### src/rtl/enc_pkg.sv
// Shared types and constants for the 16-to-4 streaming encoder.
package enc_pkg;

  localparam int unsigned IN_W  = 16;
  localparam int unsigned IDX_W = 4;

  // Fault-injected build: index bit XFAULT_MASK_BIT is cleared whenever
  // index bit XFAULT_GATE_BIT is set.
  localparam int unsigned XFAULT_GATE_BIT = 3;
  localparam int unsigned XFAULT_MASK_BIT = 2;

  // EMPTY: main empty; HOLD1: main full; HOLD2: main and skid full.
  typedef enum logic [1:0] {
    StEmpty = 2'd0,
    StHold1 = 2'd1,
    StHold2 = 2'd2
  } state_e;

endpackage

### src/rtl/onehot_enc16.sv
// Combinational 16-to-4 priority encoder with one-hot error flag.
// Build macro ENC_XFAULT3_EN: when defined, idx bit 2 is forced low
// whenever idx bit 3 is set (indices 12-15 report as 8-11).
module onehot_enc16
  import enc_pkg::*;
#(
  parameter bit PRIO_HIGH = 1'b1
) (
  input  logic [IN_W-1:0]  d_i,
  output logic [IDX_W-1:0] idx_o,
  output logic             err_o
);

  logic [IDX_W-1:0] raw_idx;

  // Priority search: the last set bit visited wins, so scan direction picks the priority.
  always_comb begin
    raw_idx = '0;
    if (PRIO_HIGH) begin
      for (int i = 0; i < IN_W; i++) begin
        if (d_i[i]) raw_idx = IDX_W'(i);
      end
    end else begin
      for (int i = IN_W - 1; i >= 0; i--) begin
        if (d_i[i]) raw_idx = IDX_W'(i);
      end
    end
  end

  // Error whenever the word is not exactly one-hot; optional index fault gating.
  always_comb begin
    err_o = ($countones(d_i) != 1);
    idx_o = raw_idx;
`ifdef ENC_XFAULT3_EN
    if (raw_idx[XFAULT_GATE_BIT]) idx_o[XFAULT_MASK_BIT] = 1'b0;
`endif
  end

endmodule

### src/rtl/encoder_16x4_stream.sv
// Streaming 16-to-4 encoder with a 2-entry skid buffer and saturating
// error counter. Build macro ENC_XFAULT3_EN selects the fault-injected
// encoder variant; buffering and counting are identical in both builds.
module encoder_16x4_stream
  import enc_pkg::*;
#(
  parameter bit          PRIO_HIGH = 1'b1,
  parameter int unsigned CNT_W     = 8
) (
  input  logic             clk,
  input  logic             rst_n,
  input  logic [IN_W-1:0]  d_in,
  input  logic             in_valid,
  output logic             in_ready,
  output logic [IDX_W-1:0] d_out,
  output logic             err,
  output logic             out_valid,
  input  logic             out_ready,
  input  logic             err_clr,
  output logic [CNT_W-1:0] err_cnt
);

  state_e           state_q, state_d;
  logic [IDX_W-1:0] main_idx_q, main_idx_d, skid_idx_q, skid_idx_d;
  logic             main_err_q, main_err_d, skid_err_q, skid_err_d;
  logic [CNT_W-1:0] cnt_q, cnt_d;

  logic [IDX_W-1:0] enc_idx;
  logic             enc_err;
  logic             accept, xfer;

  onehot_enc16 #(
    .PRIO_HIGH (PRIO_HIGH)
  ) u_enc (
    .d_i   (d_in),
    .idx_o (enc_idx),
    .err_o (enc_err)
  );

  assign in_ready  = (state_q != StHold2);
  assign out_valid = (state_q != StEmpty);
  assign accept    = in_valid && in_ready;
  assign xfer      = out_valid && out_ready;
  assign d_out     = main_idx_q;
  assign err       = main_err_q;
  assign err_cnt   = cnt_q;

  // Skid-buffer FSM: route accepted words into main or skid, refill main from skid.
  always_comb begin
    state_d    = state_q;
    main_idx_d = main_idx_q;
    main_err_d = main_err_q;
    skid_idx_d = skid_idx_q;
    skid_err_d = skid_err_q;
    unique case (state_q)
      StEmpty: begin
        if (accept) begin
          main_idx_d = enc_idx;
          main_err_d = enc_err;
          state_d    = StHold1;
        end
      end
      StHold1: begin
        if (accept && xfer) begin
          main_idx_d = enc_idx;
          main_err_d = enc_err;
        end else if (accept) begin
          skid_idx_d = enc_idx;
          skid_err_d = enc_err;
          state_d    = StHold2;
        end else if (xfer) begin
          state_d = StEmpty;
        end
      end
      StHold2: begin
        if (xfer) begin
          main_idx_d = skid_idx_q;
          main_err_d = skid_err_q;
          state_d    = StHold1;
        end
      end
      default: state_d = StEmpty;
    endcase
  end

  // Error counter: clear beats increment; saturates at all-ones.
  always_comb begin
    cnt_d = cnt_q;
    if (err_clr) begin
      cnt_d = '0;
    end else if (accept && enc_err && (cnt_q != '1)) begin
      cnt_d = cnt_q + CNT_W'(1);
    end
  end

  // State and data registers; async reset discards both buffer entries.
  always_ff @(posedge clk or negedge rst_n) begin
    if (!rst_n) begin
      state_q    <= StEmpty;
      main_idx_q <= '0;
      main_err_q <= 1'b0;
      skid_idx_q <= '0;
      skid_err_q <= 1'b0;
      cnt_q      <= '0;
    end else begin
      state_q    <= state_d;
      main_idx_q <= main_idx_d;
      main_err_q <= main_err_d;
      skid_idx_q <= skid_idx_d;
      skid_err_q <= skid_err_d;
      cnt_q      <= cnt_d;
    end
  end

endmodule

### config.mk
export PLATFORM = ihp-sg13g2
export DESIGN_NAME = encoder_16x4_stream
export DESIGN_NICKNAME = d
export VERILOG_FILES = /design/src/rtl/enc_pkg.sv /design/src/rtl/onehot_enc16.sv /design/src/rtl/encoder_16x4_stream.sv
export SDC_FILE = /design/constraint.sdc
export NUM_CORES = 1
export LEC_CHECK = 0
export BUFFER_PORTS_ARGS = -buffer_cell sg13g2_buf_2
export CAP_MARGIN = 20
export CORE_MARGIN = 20
export CORE_UTILIZATION = 45
export DETAILED_ROUTE_END_ITERATION = 10
export GPL_TIMING_DRIVEN = 0
export HOLD_SLACK_MARGIN = 0.12
export PLACE_DENSITY = 0.74
export SETUP_SLACK_MARGIN = 0.05
export SLEW_MARGIN = 15
export SYNTH_ARGS = -nofsm -noshare
export SYNTH_HDL_FRONTEND = slang
export SYNTH_SLANG_ARGS = --single-unit
### constraint.sdc
create_clock -name clk -period 6.37 [get_ports clk]
set_clock_uncertainty 0.05 [all_clocks]
set_input_delay 0.637 -clock clk [delete_from_list [all_inputs] [get_ports clk]]
set_output_delay 0.637 -clock clk [all_outputs]
set_load 0.03 [all_outputs]
==> results of run 1 <==
power groups by stage:
| stage | Combinational [mW] | Clock [mW] | Sequential [mW] |
|---|---|---|---|
| after floorplan | 0.0919 | 0 | 0.217 |
| after global placement | 0.136 | 0 | 0.206 |
| after detailed placement | 0.142 | 0 | 0.208 |
| after CTS | 0.143 | 0.0561 | 0.206 |
| after global routing | 0.158 | 0.0601 | 0.207 |
| final | 0.143 | 0.0541 | 0.205 |
routing by layer:
| layer | GRT usage, % | vias to the layer above |
|---|---|---|
| Metal1 | - | 969 |
| Metal2 | 14.7 | 751 |
| Metal3 | 8.77 | 34 |
| Metal4 | 0 | 0 |
| Metal5 | 0 | - |
cells in the final DEF, fill, tap and decap left out, types with 2 or more instances in the layout:
master / instances
sg13g2_mux2_1: 10
sg13g2_o21ai_1: 21
sg13g2_nor2b_1: 8
sg13g2_dfrbpq_1: 20
sg13g2_and3_1: 3
sg13g2_and2_1: 4
sg13g2_nor2_1: 18
sg13g2_or4_1: 2
sg13g2_and4_1: 2
sg13g2_a221oi_1: 5
sg13g2_buf_4: 7
sg13g2_buf_1: 18
sg13g2_xor2_1: 5
sg13g2_nand2b_1: 5
sg13g2_xnor2_1: 20
sg13g2_a21o_1: 6
sg13g2_nand4_1: 5
sg13g2_inv_1: 16
sg13g2_a21oi_1: 18
sg13g2_a21o_2: 2
sg13g2_nand2_1: 23
sg13g2_nand3_1: 9
sg13g2_or2_1: 4
sg13g2_buf_2: 36
sg13g2_a22oi_1: 3
sg13g2_nor4_1: 6
sg13g2_nor3_1: 15
flip-flops by register name, summed over array words and instances, names as in the netlist:
register / flops
state_q: 2
skid_err_q: 1
skid_idx_q: 4
err: 1
d_out: 4
err_cnt: 8
worst max-delay path: cells and delay by family:
kind	cells	cell delay (ns)
and+or+nand+nor	1	0.16
xor gates and xnor gates	2	0.31
buffers and inverters	6	0.83
AOI/OAI and AO/OA	7	1.09
per-stage QoR:
step / hold WS (ns) / instance area (um^2) / utilization (%)
after CTS: 0.238 / 3750 / 55.6
final: 0.233 / 3750 / 55.6
after floorplan: 0.233 / 3280 / -
after detailed placement: 0.225 / 3680 / 54.6
after global placement: 0.220 / 3580 / 53.1
after global routing: 0.261 / 3750 / 55.6
how the worst max path moves through the flow:
stage                       to     from  slack [ns]
floorplan           err_cnt[6]  d_in[1]        3.88
global placement    err_cnt[6]  d_in[2]        3.55
detailed placement  err_cnt[6]  d_in[1]        3.15
CTS                 err_cnt[6]  d_in[1]        3.33
global route        err_cnt[6]  d_in[1]        3.05
finish              err_cnt[6]  d_in[1]        3.33
synthesized netlist by cell type:
library cell,number
sg13g2_buf_8,1
sg13g2_xnor2_1,20
sg13g2_nor2_1,18
sg13g2_a21o_2,2
sg13g2_nor4_1,6
sg13g2_a21oi_1,18
sg13g2_nand3_1,9
sg13g2_a21oi_2,1
sg13g2_buf_4,2
sg13g2_buf_1,4
sg13g2_inv_1,16
sg13g2_a22oi_1,3
sg13g2_and4_1,2
sg13g2_mux2_1,10
sg13g2_nand4_1,5
sg13g2_nand3b_1,1
sg13g2_dfrbpq_1,20
sg13g2_and3_1,3
sg13g2_nand2b_1,5
sg13g2_xor2_1,5
sg13g2_buf_2,3
sg13g2_nor2b_1,8
sg13g2_a21o_1,6
sg13g2_o21ai_1,21
sg13g2_a221oi_1,5
sg13g2_or4_1,2
sg13g2_nor3_1,15
sg13g2_nand2_1,23
sg13g2_buf_16,1
sg13g2_and2_1,4
sg13g2_or2_1,4
cell type report:
class / instances / area, um^2
buffer: 11 / 154
fill: 400 / 2990
clock buffer: 5 / 72.6
sequential: 20 / 980
timing repair buffer: 47 / 401
multi-input combinational: 196 / 2060
inverter: 16 / 87.1
logic make-up after synthesis:
| logic type | count (synthesis) | synth area share [%] |
|---|---|---|
| buffers and inverters | 27 | 7.36 |
| multiplexers | 10 | 5.53 |
| XOR/XNOR | 25 | 11.1 |
| flip-flops | 20 | 29.9 |
| AO/OA/AOI/OAI | 56 | 17.7 |
| AND/OR/NAND/NOR | 105 | 28.5 |
==> impl_results.md, run 1 <==
- Endpoint of the lowest-slack register-to-register path: err_cnt[4]
- Register area share after synthesis: 29.9%
- Number of placement rows: 21
- Detailed Place HPWL: 5.14 mm
- Power share of the sequential group: 51.0%
- Tmin final: 3.04 ns
- Final routed wire length divided by cell count: 21.3 um
- Number of hold-slack violations in the final timing report: 0
- Depth of the worst hold-timing path: 2
- Max VDD drop: 0.518 mV
- Global-route total usage across every layer: 5.68%
- DRC violation count after routing: 0
- Post-route setup slack: 3.33 ns
- Vias: 1754
- Slowest-stage cell, CP: sg13g2_o21ai_1
- Detailed-route vias per instance: 5.95
- Accumulated negative setup slack: 0 ns
- Number of antenna violations at the first check in global routing: 0
- Arrival time at the worst endpoint: 3.02 ns
- Max-fanout violation count: 0
- I/O pin count: 36
- TritonCTS Sinks: 20
- Transition time at the pin with the least slew margin: 0.345 ns
- Leakage Power: 202 nW
- Power density over the cells: 107 mW/mm^2
- Buffer levels on the longest clock path: 2
- Count of warnings emitted by yosys: 1
- Setup Crit Path Kind: in2reg
- Area fraction of the dominant cell type after synthesis: 29.9%
- Total core area: 0.00674 mm^2
- Vias in the first global route: 1858
- Highest Clock Rate: 329 MHz
- Net switching share of the total power: 28.5%
- Number of max-cap violations: 0
- Routed wire length on Metal3: 2.70 mm
- Worst-case reg-to-reg path depth: 6
- Gp weighted congestion: 0.492
- Post-synthesis cell type with the largest combined area: sg13g2_dfrbpq_1
- Final std cells w/o fill: 295
- Largest cells by area after synthesis: sg13g2_dfrbpq_1, sg13g2_xnor2_1, sg13g2_o21ai_1
- Power, Total: 0.402 mW
- Number of nets with antenna violations after routing: 0
- Largest fanout on the critical path: 8
- Net switching power figure: 0.114 mW
- Share of layout cells above drive strength 1: 16.3%
- Wire length on Metal4: 107 um
- Clock slew seen by the registers of the worst setup and hold paths: 0.04 ns
- First-pass GRT wire length: 10.6 mm
- CTS hold repair buffers: 0
- Number of instances in the synthesized netlist: 243
- Total Die Area: 0.0157 mm^2
- Largest stage delay on the critical path: 0.26 ns
- Top sig layer: Metal4
- Per-instance average area after synthesis: 13.5 um^2
- Total count of max-transition violations in the final report: 0
- Synth-to-layout area growth: 14.4%
- Cell Int Power: 0.287 mW
- Share of the clock period used by the worst path after layout: 47.7%
- Total placed cells including tap cells: 290
- Worst hold endpoint: d_out[1]
- CTS root buf: sg13g2_buf_4
- Startpoint of the worst hold path: d_out[1]
- Unrepaired setup endpoints after global routing: false
- Remaining Overflow, GRT: 0
- Outcome: completed
- Clock group share of total power: 13.5%
- Post-cts repair resize count: 0
- R2R setup slack: 5.04 ns
- Maximum number of pins on one net before global-route repair: 9
- Routed Metal2 length: 3.48 mm
- Cell area after synthesis: 0.00328 mm^2
- Synth cell types: 31
- # port buffers: 33
- Classification of the worst-slack hold path: reg2reg
- Crit path cell chain: buf_2 -> buf_1 -> buf_2 -> buf_1 -> o21ai_1 -> a221oi_1 -> a21o_1 -> xor2_1 -> xnor2_1 -> a21o_2 -> a21oi_2 -> o21ai_1 -> buf_8 -> buf_1 -> nand4_1 -> a221oi_1
- Total number of nets in the final design: 318
- Detailed-router iteration count before antenna repair: 4
- Part of the power in combinational logic: 35.5%
- Type of origin of the critical path: primary input
- Crit path capture type: flop
- Number of synthesized register bits: 20
- Total wire length after detailed routing: 6.29 mm
- Cell repeated most along the worst path: sg13g2_buf_1
- Number of nets produced by synthesis: 264
- Clock network latency to the later pin of the worst-skew pair: 0.18 ns
- Buffers inserted during post-CTS setup optimization: 0
- Initial DRC Count: 125
- Required time reported for the critical path endpoint: 6.35 ns
- Antenna diodes: 0
- Die extent in y: 125 um
- Number of well taps: 0
- Floorplan die width: 125 um
- Final setup violation count: 0
- TritonCTS clock tree: done
- Placement-stage worst setup slack: 3.15 ns
- Initial Util: 48.6%
- Slew Limit Headroom: 86.2%
- Startpoint of the lowest-slack register-to-register path: err_cnt[3]
- Number of clock buffers inserted by TritonCTS: 5
- CTS H-tree depth: 2
Power figures use the tool's default switching activity.
==> run 2: changes to the inputs <==
--- a/config.mk
+++ b/config.mk
@@ -12,7 +12,7 @@
 export DETAILED_ROUTE_END_ITERATION = 10
 export GPL_TIMING_DRIVEN = 0
 export HOLD_SLACK_MARGIN = 0.12
-export PLACE_DENSITY = 0.74
+export PLACE_DENSITY = 0.77
 export SETUP_SLACK_MARGIN = 0.05
 export SLEW_MARGIN = 15
 export SYNTH_ARGS = -nofsm -noshare
==> constraint.sdc (replaced) <==
create_clock -name clk -period 2.4 [get_ports clk]
set_clock_uncertainty 0.05 [all_clocks]
set_input_delay 0.24 -clock clk [delete_from_list [all_inputs] [get_ports clk]]
set_output_delay 0.24 -clock clk [all_outputs]
set_load 0.03 [all_outputs]
==> impl_results.md, run 2 (synthesized netlist as in run 1, its figures left out) <==
- Outcome: completed
- Remaining Overflow, GRT: 0 (unchanged)
- Placement-stage worst setup slack: -0.388 ns (-3.54 ns)
- Clock slew seen by the registers of the worst setup and hold paths: 0.04 ns (about the same)
- Initial Util: 48.6% (unchanged)
- R2R setup slack: 1.05 ns (-3.99 ns)
- Startpoint of the lowest-slack register-to-register path: state_q[0]
- Power density over the cells: 283 mW/mm^2 (+160%)
- Number of placement rows: 21 (unchanged)
- Slew Limit Headroom: 86.3% (+0.11 points)
- Final routed wire length divided by cell count: 21.4 um (+0.36%)
- Number of well taps: 0 (unchanged)
- Share of layout cells above drive strength 1: 19.1% (+2.8 points)
- Fraction of Metal3 tracks used by global routing: 8.18% (-0.59 points)
- Number of hold-slack violations in the final timing report: 0 (unchanged)
- Most Crowded Layer GR: Metal2
- Vias in the first global route: 1793 (-3.5%)
- Total number of nets in the final design: 322 (+1.3%)
- Maximum number of pins on one net before global-route repair: 9 (unchanged)
- Routed wire length on Metal3: 2.61 mm (-3.5%)
- Initial DRC Count: 74 (-41%)
- Metal2 usage: 14.9% (+0.15 points)
- Cell area after layout: 0.00384 mm^2 (+2.4%)
- Clock network latency to the later pin of the worst-skew pair: 0.18 ns (about the same)
- Final setup violation count: 0 (unchanged)
- Transition time at the pin with the least slew margin: 0.343 ns (-0.00267 ns)
- Worst-case reg-to-reg path depth: 5 (-1)
- I/O pin count: 36 (unchanged)
- Buffer levels on the longest clock path: 2 (unchanged)
- Number of max-cap violations: 0 (unchanged)
- Floorplan die width: 125 um (unchanged)
- Synth-to-layout area growth: 17.2%
- CTS hold repair buffers: 0 (unchanged)
- Vias: 1849 (+5.4%)
- Total wire length after detailed routing: 6.40 mm (+1.7%)
- TritonCTS Sinks: 20 (unchanged)
- Number of antenna violations at the first check in global routing: 0 (unchanged)
- Max VDD drop: 2.08 mV (+300%)
- Largest fanout on the critical path: 8 (unchanged)
- Total core area: 0.00674 mm^2 (unchanged)
- Most used cells in the layout excluding fill and tap cells: sg13g2_buf_2, sg13g2_nand2_1, sg13g2_o21ai_1, sg13g2_xnor2_1, sg13g2_dfrbpq_1
- Detailed-router iteration count before antenna repair: 4 (unchanged)
- Number of clock buffers inserted by TritonCTS: 5 (unchanged)
- Total Die Area: 0.0157 mm^2 (unchanged)
- Routed Metal2 length: 3.56 mm (+2.1%)
- Highest Clock Rate: 455 MHz
- Tmin final: 2.20 ns
- Share of the clock period used by the worst path after layout: 91.5%
- Startpoint of the worst hold path: out_ready
- Die extent in y: 125 um (unchanged)
- # port buffers: 33 (unchanged)
- Crit path capture type: flop
- Type of origin of the critical path: primary input
- Global-route total usage across every layer: 5.56% (-0.12 points)
- DRC violation count after routing: 0 (unchanged)
- Unrepaired setup endpoints after global routing: false
- Depth of the worst hold-timing path: 2 (unchanged)
- Most frequent standard cell in the layout excluding fill and tap cells: sg13g2_buf_2
- Antenna diodes: 0 (unchanged)
- First-pass GRT wire length: 10.2 mm (-3.3%)
- Max-fanout violation count: 0 (unchanged)
- TritonCTS clock tree: done
- CTS root buf: sg13g2_buf_4
- Classification of the worst-slack hold path: in2reg
- Worst hold endpoint: state_q[1]
- Number of nets with antenna violations after routing: 0 (unchanged)
- Metal4 demand-to-capacity share in global routing: 0.0900% (+0.090 points)
- Instance area at placement: 0.00368 mm^2 (unchanged)
- CTS H-tree depth: 2 (unchanged)
- Setup Crit Path Kind: in2reg
- Detailed Place HPWL: 5.08 mm (-1.0%)
- Post-layout utilization of the core: 57.0% (+1.3 points)
- Number of flip-flops in the largest register: 8 (unchanged)
- Required time reported for the critical path endpoint: 2.40 ns (-3.95 ns)
- Total count of max-transition violations in the final report: 0 (unchanged)
- Final hold slack: 0.174 ns (-0.0584 ns)
- Arrival time at the worst endpoint: 2.20 ns (-0.82 ns)
- Detailed-route vias per instance: 6.18 (+4.0%)
- Power, Total: 1.09 mW (+170%)
- Gp weighted congestion: 0.496 (+0.77%)
- Leakage Power: 199 nW (-1.3%)
- Wire length on Metal4: 237 um (+120%)
- Post-route setup slack: 0.203 ns (-3.13 ns)
- Endpoint of the lowest-slack register-to-register path: err_cnt[4]
[run 2: cell types whose count changed in the layout (fill, tap and decap cells not counted), sizes merged]
cell,before,now
buf,63,67
[run 2: layer usage]
metal,vias up,part of all wire (%)
Metal1,977,-
Metal2,809,56
Metal3,63,41
Metal4,0,3.7
Metal5,-,0
[run 2: critical path, cell delays in order]
cell	delay [ns]
sg13g2_buf_2	0.08
sg13g2_buf_2	0.09
sg13g2_buf_4	0.11
sg13g2_a21oi_1	0.08
sg13g2_a221oi_1	0.16
sg13g2_and4_1	0.19
sg13g2_a21o_1	0.11
sg13g2_xor2_1	0.16
sg13g2_xnor2_1	0.15
sg13g2_a21o_2	0.14
sg13g2_a21oi_2	0.05
sg13g2_o21ai_1	0.16
sg13g2_buf_8	0.12
sg13g2_buf_4	0.11
sg13g2_nand4_1	0.10
sg13g2_a221oi_1	0.14
[run 2: per-stage QoR]
| step | cells | TNS (ns) |
|---|---|---|
| after CTS | 301 | 0 |
| final | 299 | 0 |
| after global placement | 276 | -0.0181 |
| after detailed placement | 290 | -1.83 |
| after floorplan | 243 | 0 |
| after global routing | 299 | 0 |
[run 2: area by class of cell]
class / count / area (um^2)
buffer: 11 / 154
clock buffer: 5 / 72.6
fill: 392 / 2900
inverter: 16 / 87.1
multi-input combinational: 196 / 2070
sequential: 20 / 980
timing repair buffer: 51 / 481
[run 2: worst max path at each step]
stage                 endpoint  cells past startpoint  startpoint
floorplan           err_cnt[6]                     13     d_in[1]
global placement    err_cnt[6]                     14     d_in[2]
detailed placement  err_cnt[6]                     16     d_in[0]
CTS                 err_cnt[4]                     17     d_in[0]
global route        err_cnt[3]                     17     d_in[0]
finish              err_cnt[6]                     16     d_in[5]
[run 2: where the power goes]
part	total, mW	switching, mW	internal [mW]
Sequential	0.544	0.0232	0.520
Combinational	0.398	0.220	0.178
Clock	0.144	0.0679	0.0764
[run 2: what timing repair did]
action                                  CTS  global route
gates resized for setup                   5             9
pin swaps                                 2            10
setup buffers                             6             0
endpoints found under the setup margin    5             8
hold endpoints to repair                  0             0
==> run 3: changes to the inputs <==
--- a/config.mk
+++ b/config.mk
@@ -5,16 +5,17 @@
 export SDC_FILE = /design/constraint.sdc
 export NUM_CORES = 1
 export LEC_CHECK = 0
-export BUFFER_PORTS_ARGS = -buffer_cell sg13g2_buf_2
 export CAP_MARGIN = 20
 export CORE_MARGIN = 20
 export CORE_UTILIZATION = 45
 export DETAILED_ROUTE_END_ITERATION = 10
+export DONT_BUFFER_PORTS = 1
 export GPL_TIMING_DRIVEN = 0
 export HOLD_SLACK_MARGIN = 0.12
-export PLACE_DENSITY = 0.77
+export PLACE_DENSITY = 0.68
 export SETUP_SLACK_MARGIN = 0.05
 export SLEW_MARGIN = 15
 export SYNTH_ARGS = -nofsm -noshare
 export SYNTH_HDL_FRONTEND = slang
+export SYNTH_HIERARCHICAL = 1
 export SYNTH_SLANG_ARGS = --single-unit
==> constraint.sdc (replaced) <==
create_clock -name clk -period 2.7 [get_ports clk]
set_clock_uncertainty 0.05 [all_clocks]
set_input_delay 0.27 -clock clk [delete_from_list [all_inputs] [get_ports clk]]
set_output_delay 0.27 -clock clk [all_outputs]
set_load 0.03 [all_outputs]
==> impl_results.md, run 3 <==
- Routed Metal2 length: 3.22 mm (-9.4%)
- Highest Clock Rate: 437 MHz
- Number of nets with antenna violations after routing: 0 (unchanged)
- Vias: 1487 (-20%)
- I/O pin count: 36 (unchanged)
- Predominant post-synthesis flop cell: sg13g2_dfrbpq_1
- Slew Limit Headroom: 88.5% (+2.2 points)
- Final std cells w/o fill: 228 (-24%)
- Number of flip-flops in the largest register: 8 (unchanged)
- Synth-to-layout area growth: 4.64%
- Type of origin of the critical path: primary input
- Die extent in y: 123 um (-2.0%)
- Number of hold-slack violations in the final timing report: 0 (unchanged)
- Number of antenna violations at the first check in global routing: 0 (unchanged)
- Unrepaired setup endpoints after global routing: false
- Area fraction of the dominant cell type after synthesis: 31.7% (+1.8 points)
- Per-instance average area after synthesis: 14.2 um^2 (+5.6%)
- Clock slew seen by the registers of the worst setup and hold paths: 0.04 ns (about the same)
- Number of nets produced by synthesis: 238 (-9.8%)
- Max VDD drop: 1.29 mV (-38%)
- Initial DRC Count: 51 (-31%)
- Most used cells in the layout excluding fill and tap cells: sg13g2_nand2_1, sg13g2_dfrbpq_1, sg13g2_a21oi_1, sg13g2_nor2_1, sg13g2_nor3_1
- Detailed Place HPWL: 4.41 mm (-13%)
- Share of layout cells above drive strength 1: 8.77% (-10 points)
- Initial Util: 47.2% (-1.4 points)
- Gp weighted congestion: 0.500 (+0.87%)
- Synth cell count leaders: sg13g2_nand2_1, sg13g2_dfrbpq_1, sg13g2_a21oi_1, sg13g2_nor2_1, sg13g2_nor3_1
- Tmin final: 2.29 ns
- Share of the clock period used by the worst path after layout: 84.8%
- Post-cts repair resize count: 0 (-5)
- Synth cell types: 35 (+13%)
- Power density over the cells: 244 mW/mm^2 (-14%)
- Setup crit start: d_in[1]
- Total wire length after detailed routing: 5.54 mm (-14%)
- Worst setup path endpoint: err_cnt[6]
- Post-synthesis cell type with the largest combined area: sg13g2_dfrbpq_1
- Buffer levels on the longest clock path: 2 (unchanged)
- Global-route total usage across every layer: 5.00% (-0.57 points)
- Required time reported for the critical path endpoint: 2.72 ns (+0.32 ns)
- Post-layout utilization of the core: 49.4% (-7.6 points)
- Antenna diodes: 0 (unchanged)
- Arrival time at the worst endpoint: 2.31 ns (+0.11 ns)
- Cell area after synthesis: 0.00309 mm^2 (-5.7%)
- Routed wire length on Metal3: 2.26 mm (-13%)
- First-pass GRT wire length: 8.76 mm (-15%)
- Total count of max-transition violations in the final report: 0 (unchanged)
- Leakage Power: 220 nW (+11%)
- Setup Crit Path Kind: in2reg
- Number of clock buffers inserted by TritonCTS: 5 (unchanged)
- Clock network latency to the later pin of the worst-skew pair: 0.19 ns (about the same)
- Number of synthesized register bits: 20 (unchanged)
- CTS H-tree depth: 2 (unchanged)
- Number of well taps: 0 (unchanged)
- Detailed-route vias per instance: 6.52 (+5.5%)
- Largest fanout on the critical path: 8 (unchanged)
- Total placed cells including tap cells: 220 (-24%)
- Maximum number of pins on one net before global-route repair: 21 (+12)
- Number of instances in the synthesized netlist: 217 (-11%)
- Classification of the worst-slack hold path: in2async
- Count of warnings emitted by yosys: 4 (+3)
- Vias in the first global route: 1447 (-19%)
- Register area share after synthesis: 31.7% (+1.8 points)
- Final setup violation count: 0 (unchanged)
- Final routed wire length divided by cell count: 24.3 um (+13%)
- Most frequent standard cell in the layout excluding fill and tap cells: sg13g2_nand2_1
- Outcome: completed
- Number of placement rows: 21 (unchanged)
- TritonCTS Sinks: 20 (unchanged)
- Accumulated negative setup slack: 0 ns (unchanged)
- Most instantiated library cell after synthesis: sg13g2_nand2_1
- Floorplan die width: 123 um (-2.0%)
- Total number of nets in the final design: 251 (-22%)
- Total core area: 0.00655 mm^2 (-2.8%)
- DRC violation count after routing: 0 (unchanged)
- TritonCTS clock tree: done
- R2R setup slack: 1.58 ns (+0.53 ns)
- Remaining Overflow, GRT: 0 (unchanged)
- Total Die Area: 0.0151 mm^2 (-3.9%)
- Crit path capture type: flop
- CTS root buf: sg13g2_buf_4
- Startpoint of the lowest-slack register-to-register path: err_cnt[2]
- Detailed-router iteration count before antenna repair: 4 (unchanged)
- Transition time at the pin with the least slew margin: 0.288 ns (-0.0545 ns)
- Worst-case reg-to-reg path depth: 4 (-1)
- # port buffers: 0 (-100%)
- Max-fanout violation count: 0 (unchanged)
- Largest cells by area after synthesis: sg13g2_dfrbpq_1, sg13g2_mux2_1, sg13g2_xnor2_1
- Number of max-cap violations: 0 (unchanged)
- Wire length on Metal4: 57 um (-76%)
- Endpoint of the lowest-slack register-to-register path: err_cnt[6]
[run 3: cells by family (layout without fill, tap and decap cells)]
kind of cell	Yosys count	after routing	synth area share, %
buffers and inverters	18	29	4.93
AND/OR/NAND/NOR	97	97	28.9
flip-flops	20	20	31.7
multiplexers	19	19	11.3
XOR/XNOR	18	18	8.45
AO/OA/AOI/OAI	45	45	14.7
[run 3: worst max-delay path, stage by stage]
cell	delay, ns
sg13g2_buf_8	0.05
sg13g2_buf_1	0.15
sg13g2_xor2_1	0.20
sg13g2_xor2_1	0.17
sg13g2_xnor2_1	0.17
sg13g2_nor4_1	0.10
sg13g2_nor4_2	0.18
sg13g2_and2_2	0.16
sg13g2_mux2_1	0.10
sg13g2_a21o_1	0.14
sg13g2_nand2_1	0.11
sg13g2_nor4_2	0.25
sg13g2_and4_1	0.21
sg13g2_nor3_1	0.03
[run 3: layer usage]
layer | GRT usage, % | vias up | share of wire [%]
Metal5 | 0 | - | 0
Metal4 | 0 | 0 | 1.0
Metal3 | 7.11 | 15 | 41
Metal2 | 13.8 | 669 | 58
Metal1 | - | 803 | -
[run 3: through the flow]
step	total power [mW]	hold WS [ns]	cell area [um^2]	worst slack [ns]
after floorplan	0.628	0.238	3090	0.622
after global placement	0.654	0.258	3090	0.417
after detailed placement	0.659	0.256	3110	0.200
after CTS	0.792	0.126	3200	0.400
after global routing	0.824	0.121	3240	0.231
final	0.789	0.127	3240	0.410
[run 3: area by class of cell]
class                   instances  area, um^2
clock buffers                   5        72.6
inverters                      14        81.6
multi-input cells             179        1960
plain buffers                   4        70.8
flip-flops and latches         20         980
fillers                       396        3320
repair buffers                  6        70.8
[run 3: worst min path at each step]
stage	to	slack, ns	from	depth (start not counted)
after global placement	skid_idx_q[1]	0.26	skid_idx_q[1]	1
after floorplan	state_q[0]	0.24	state_q[1]	1
after CTS	err_cnt[3]	0.13	rst_n	0
after detailed placement	state_q[0]	0.26	state_q[1]	1
after global routing	err_cnt[3]	0.12	rst_n	0
final	d_out[3]	0.13	rst_n	0
[run 3: power breakdown]
part / internal [mW] / switching (mW)
combinational: 0.101 / 0.0957
clock: 0.0680 / 0.0622
sequential: 0.433 / 0.0289
[run 3: what timing repair did]
action,in CTS,in global routing
hold buffers,1,2
endpoints found under the hold margin,6,1
setup buffers,0,0
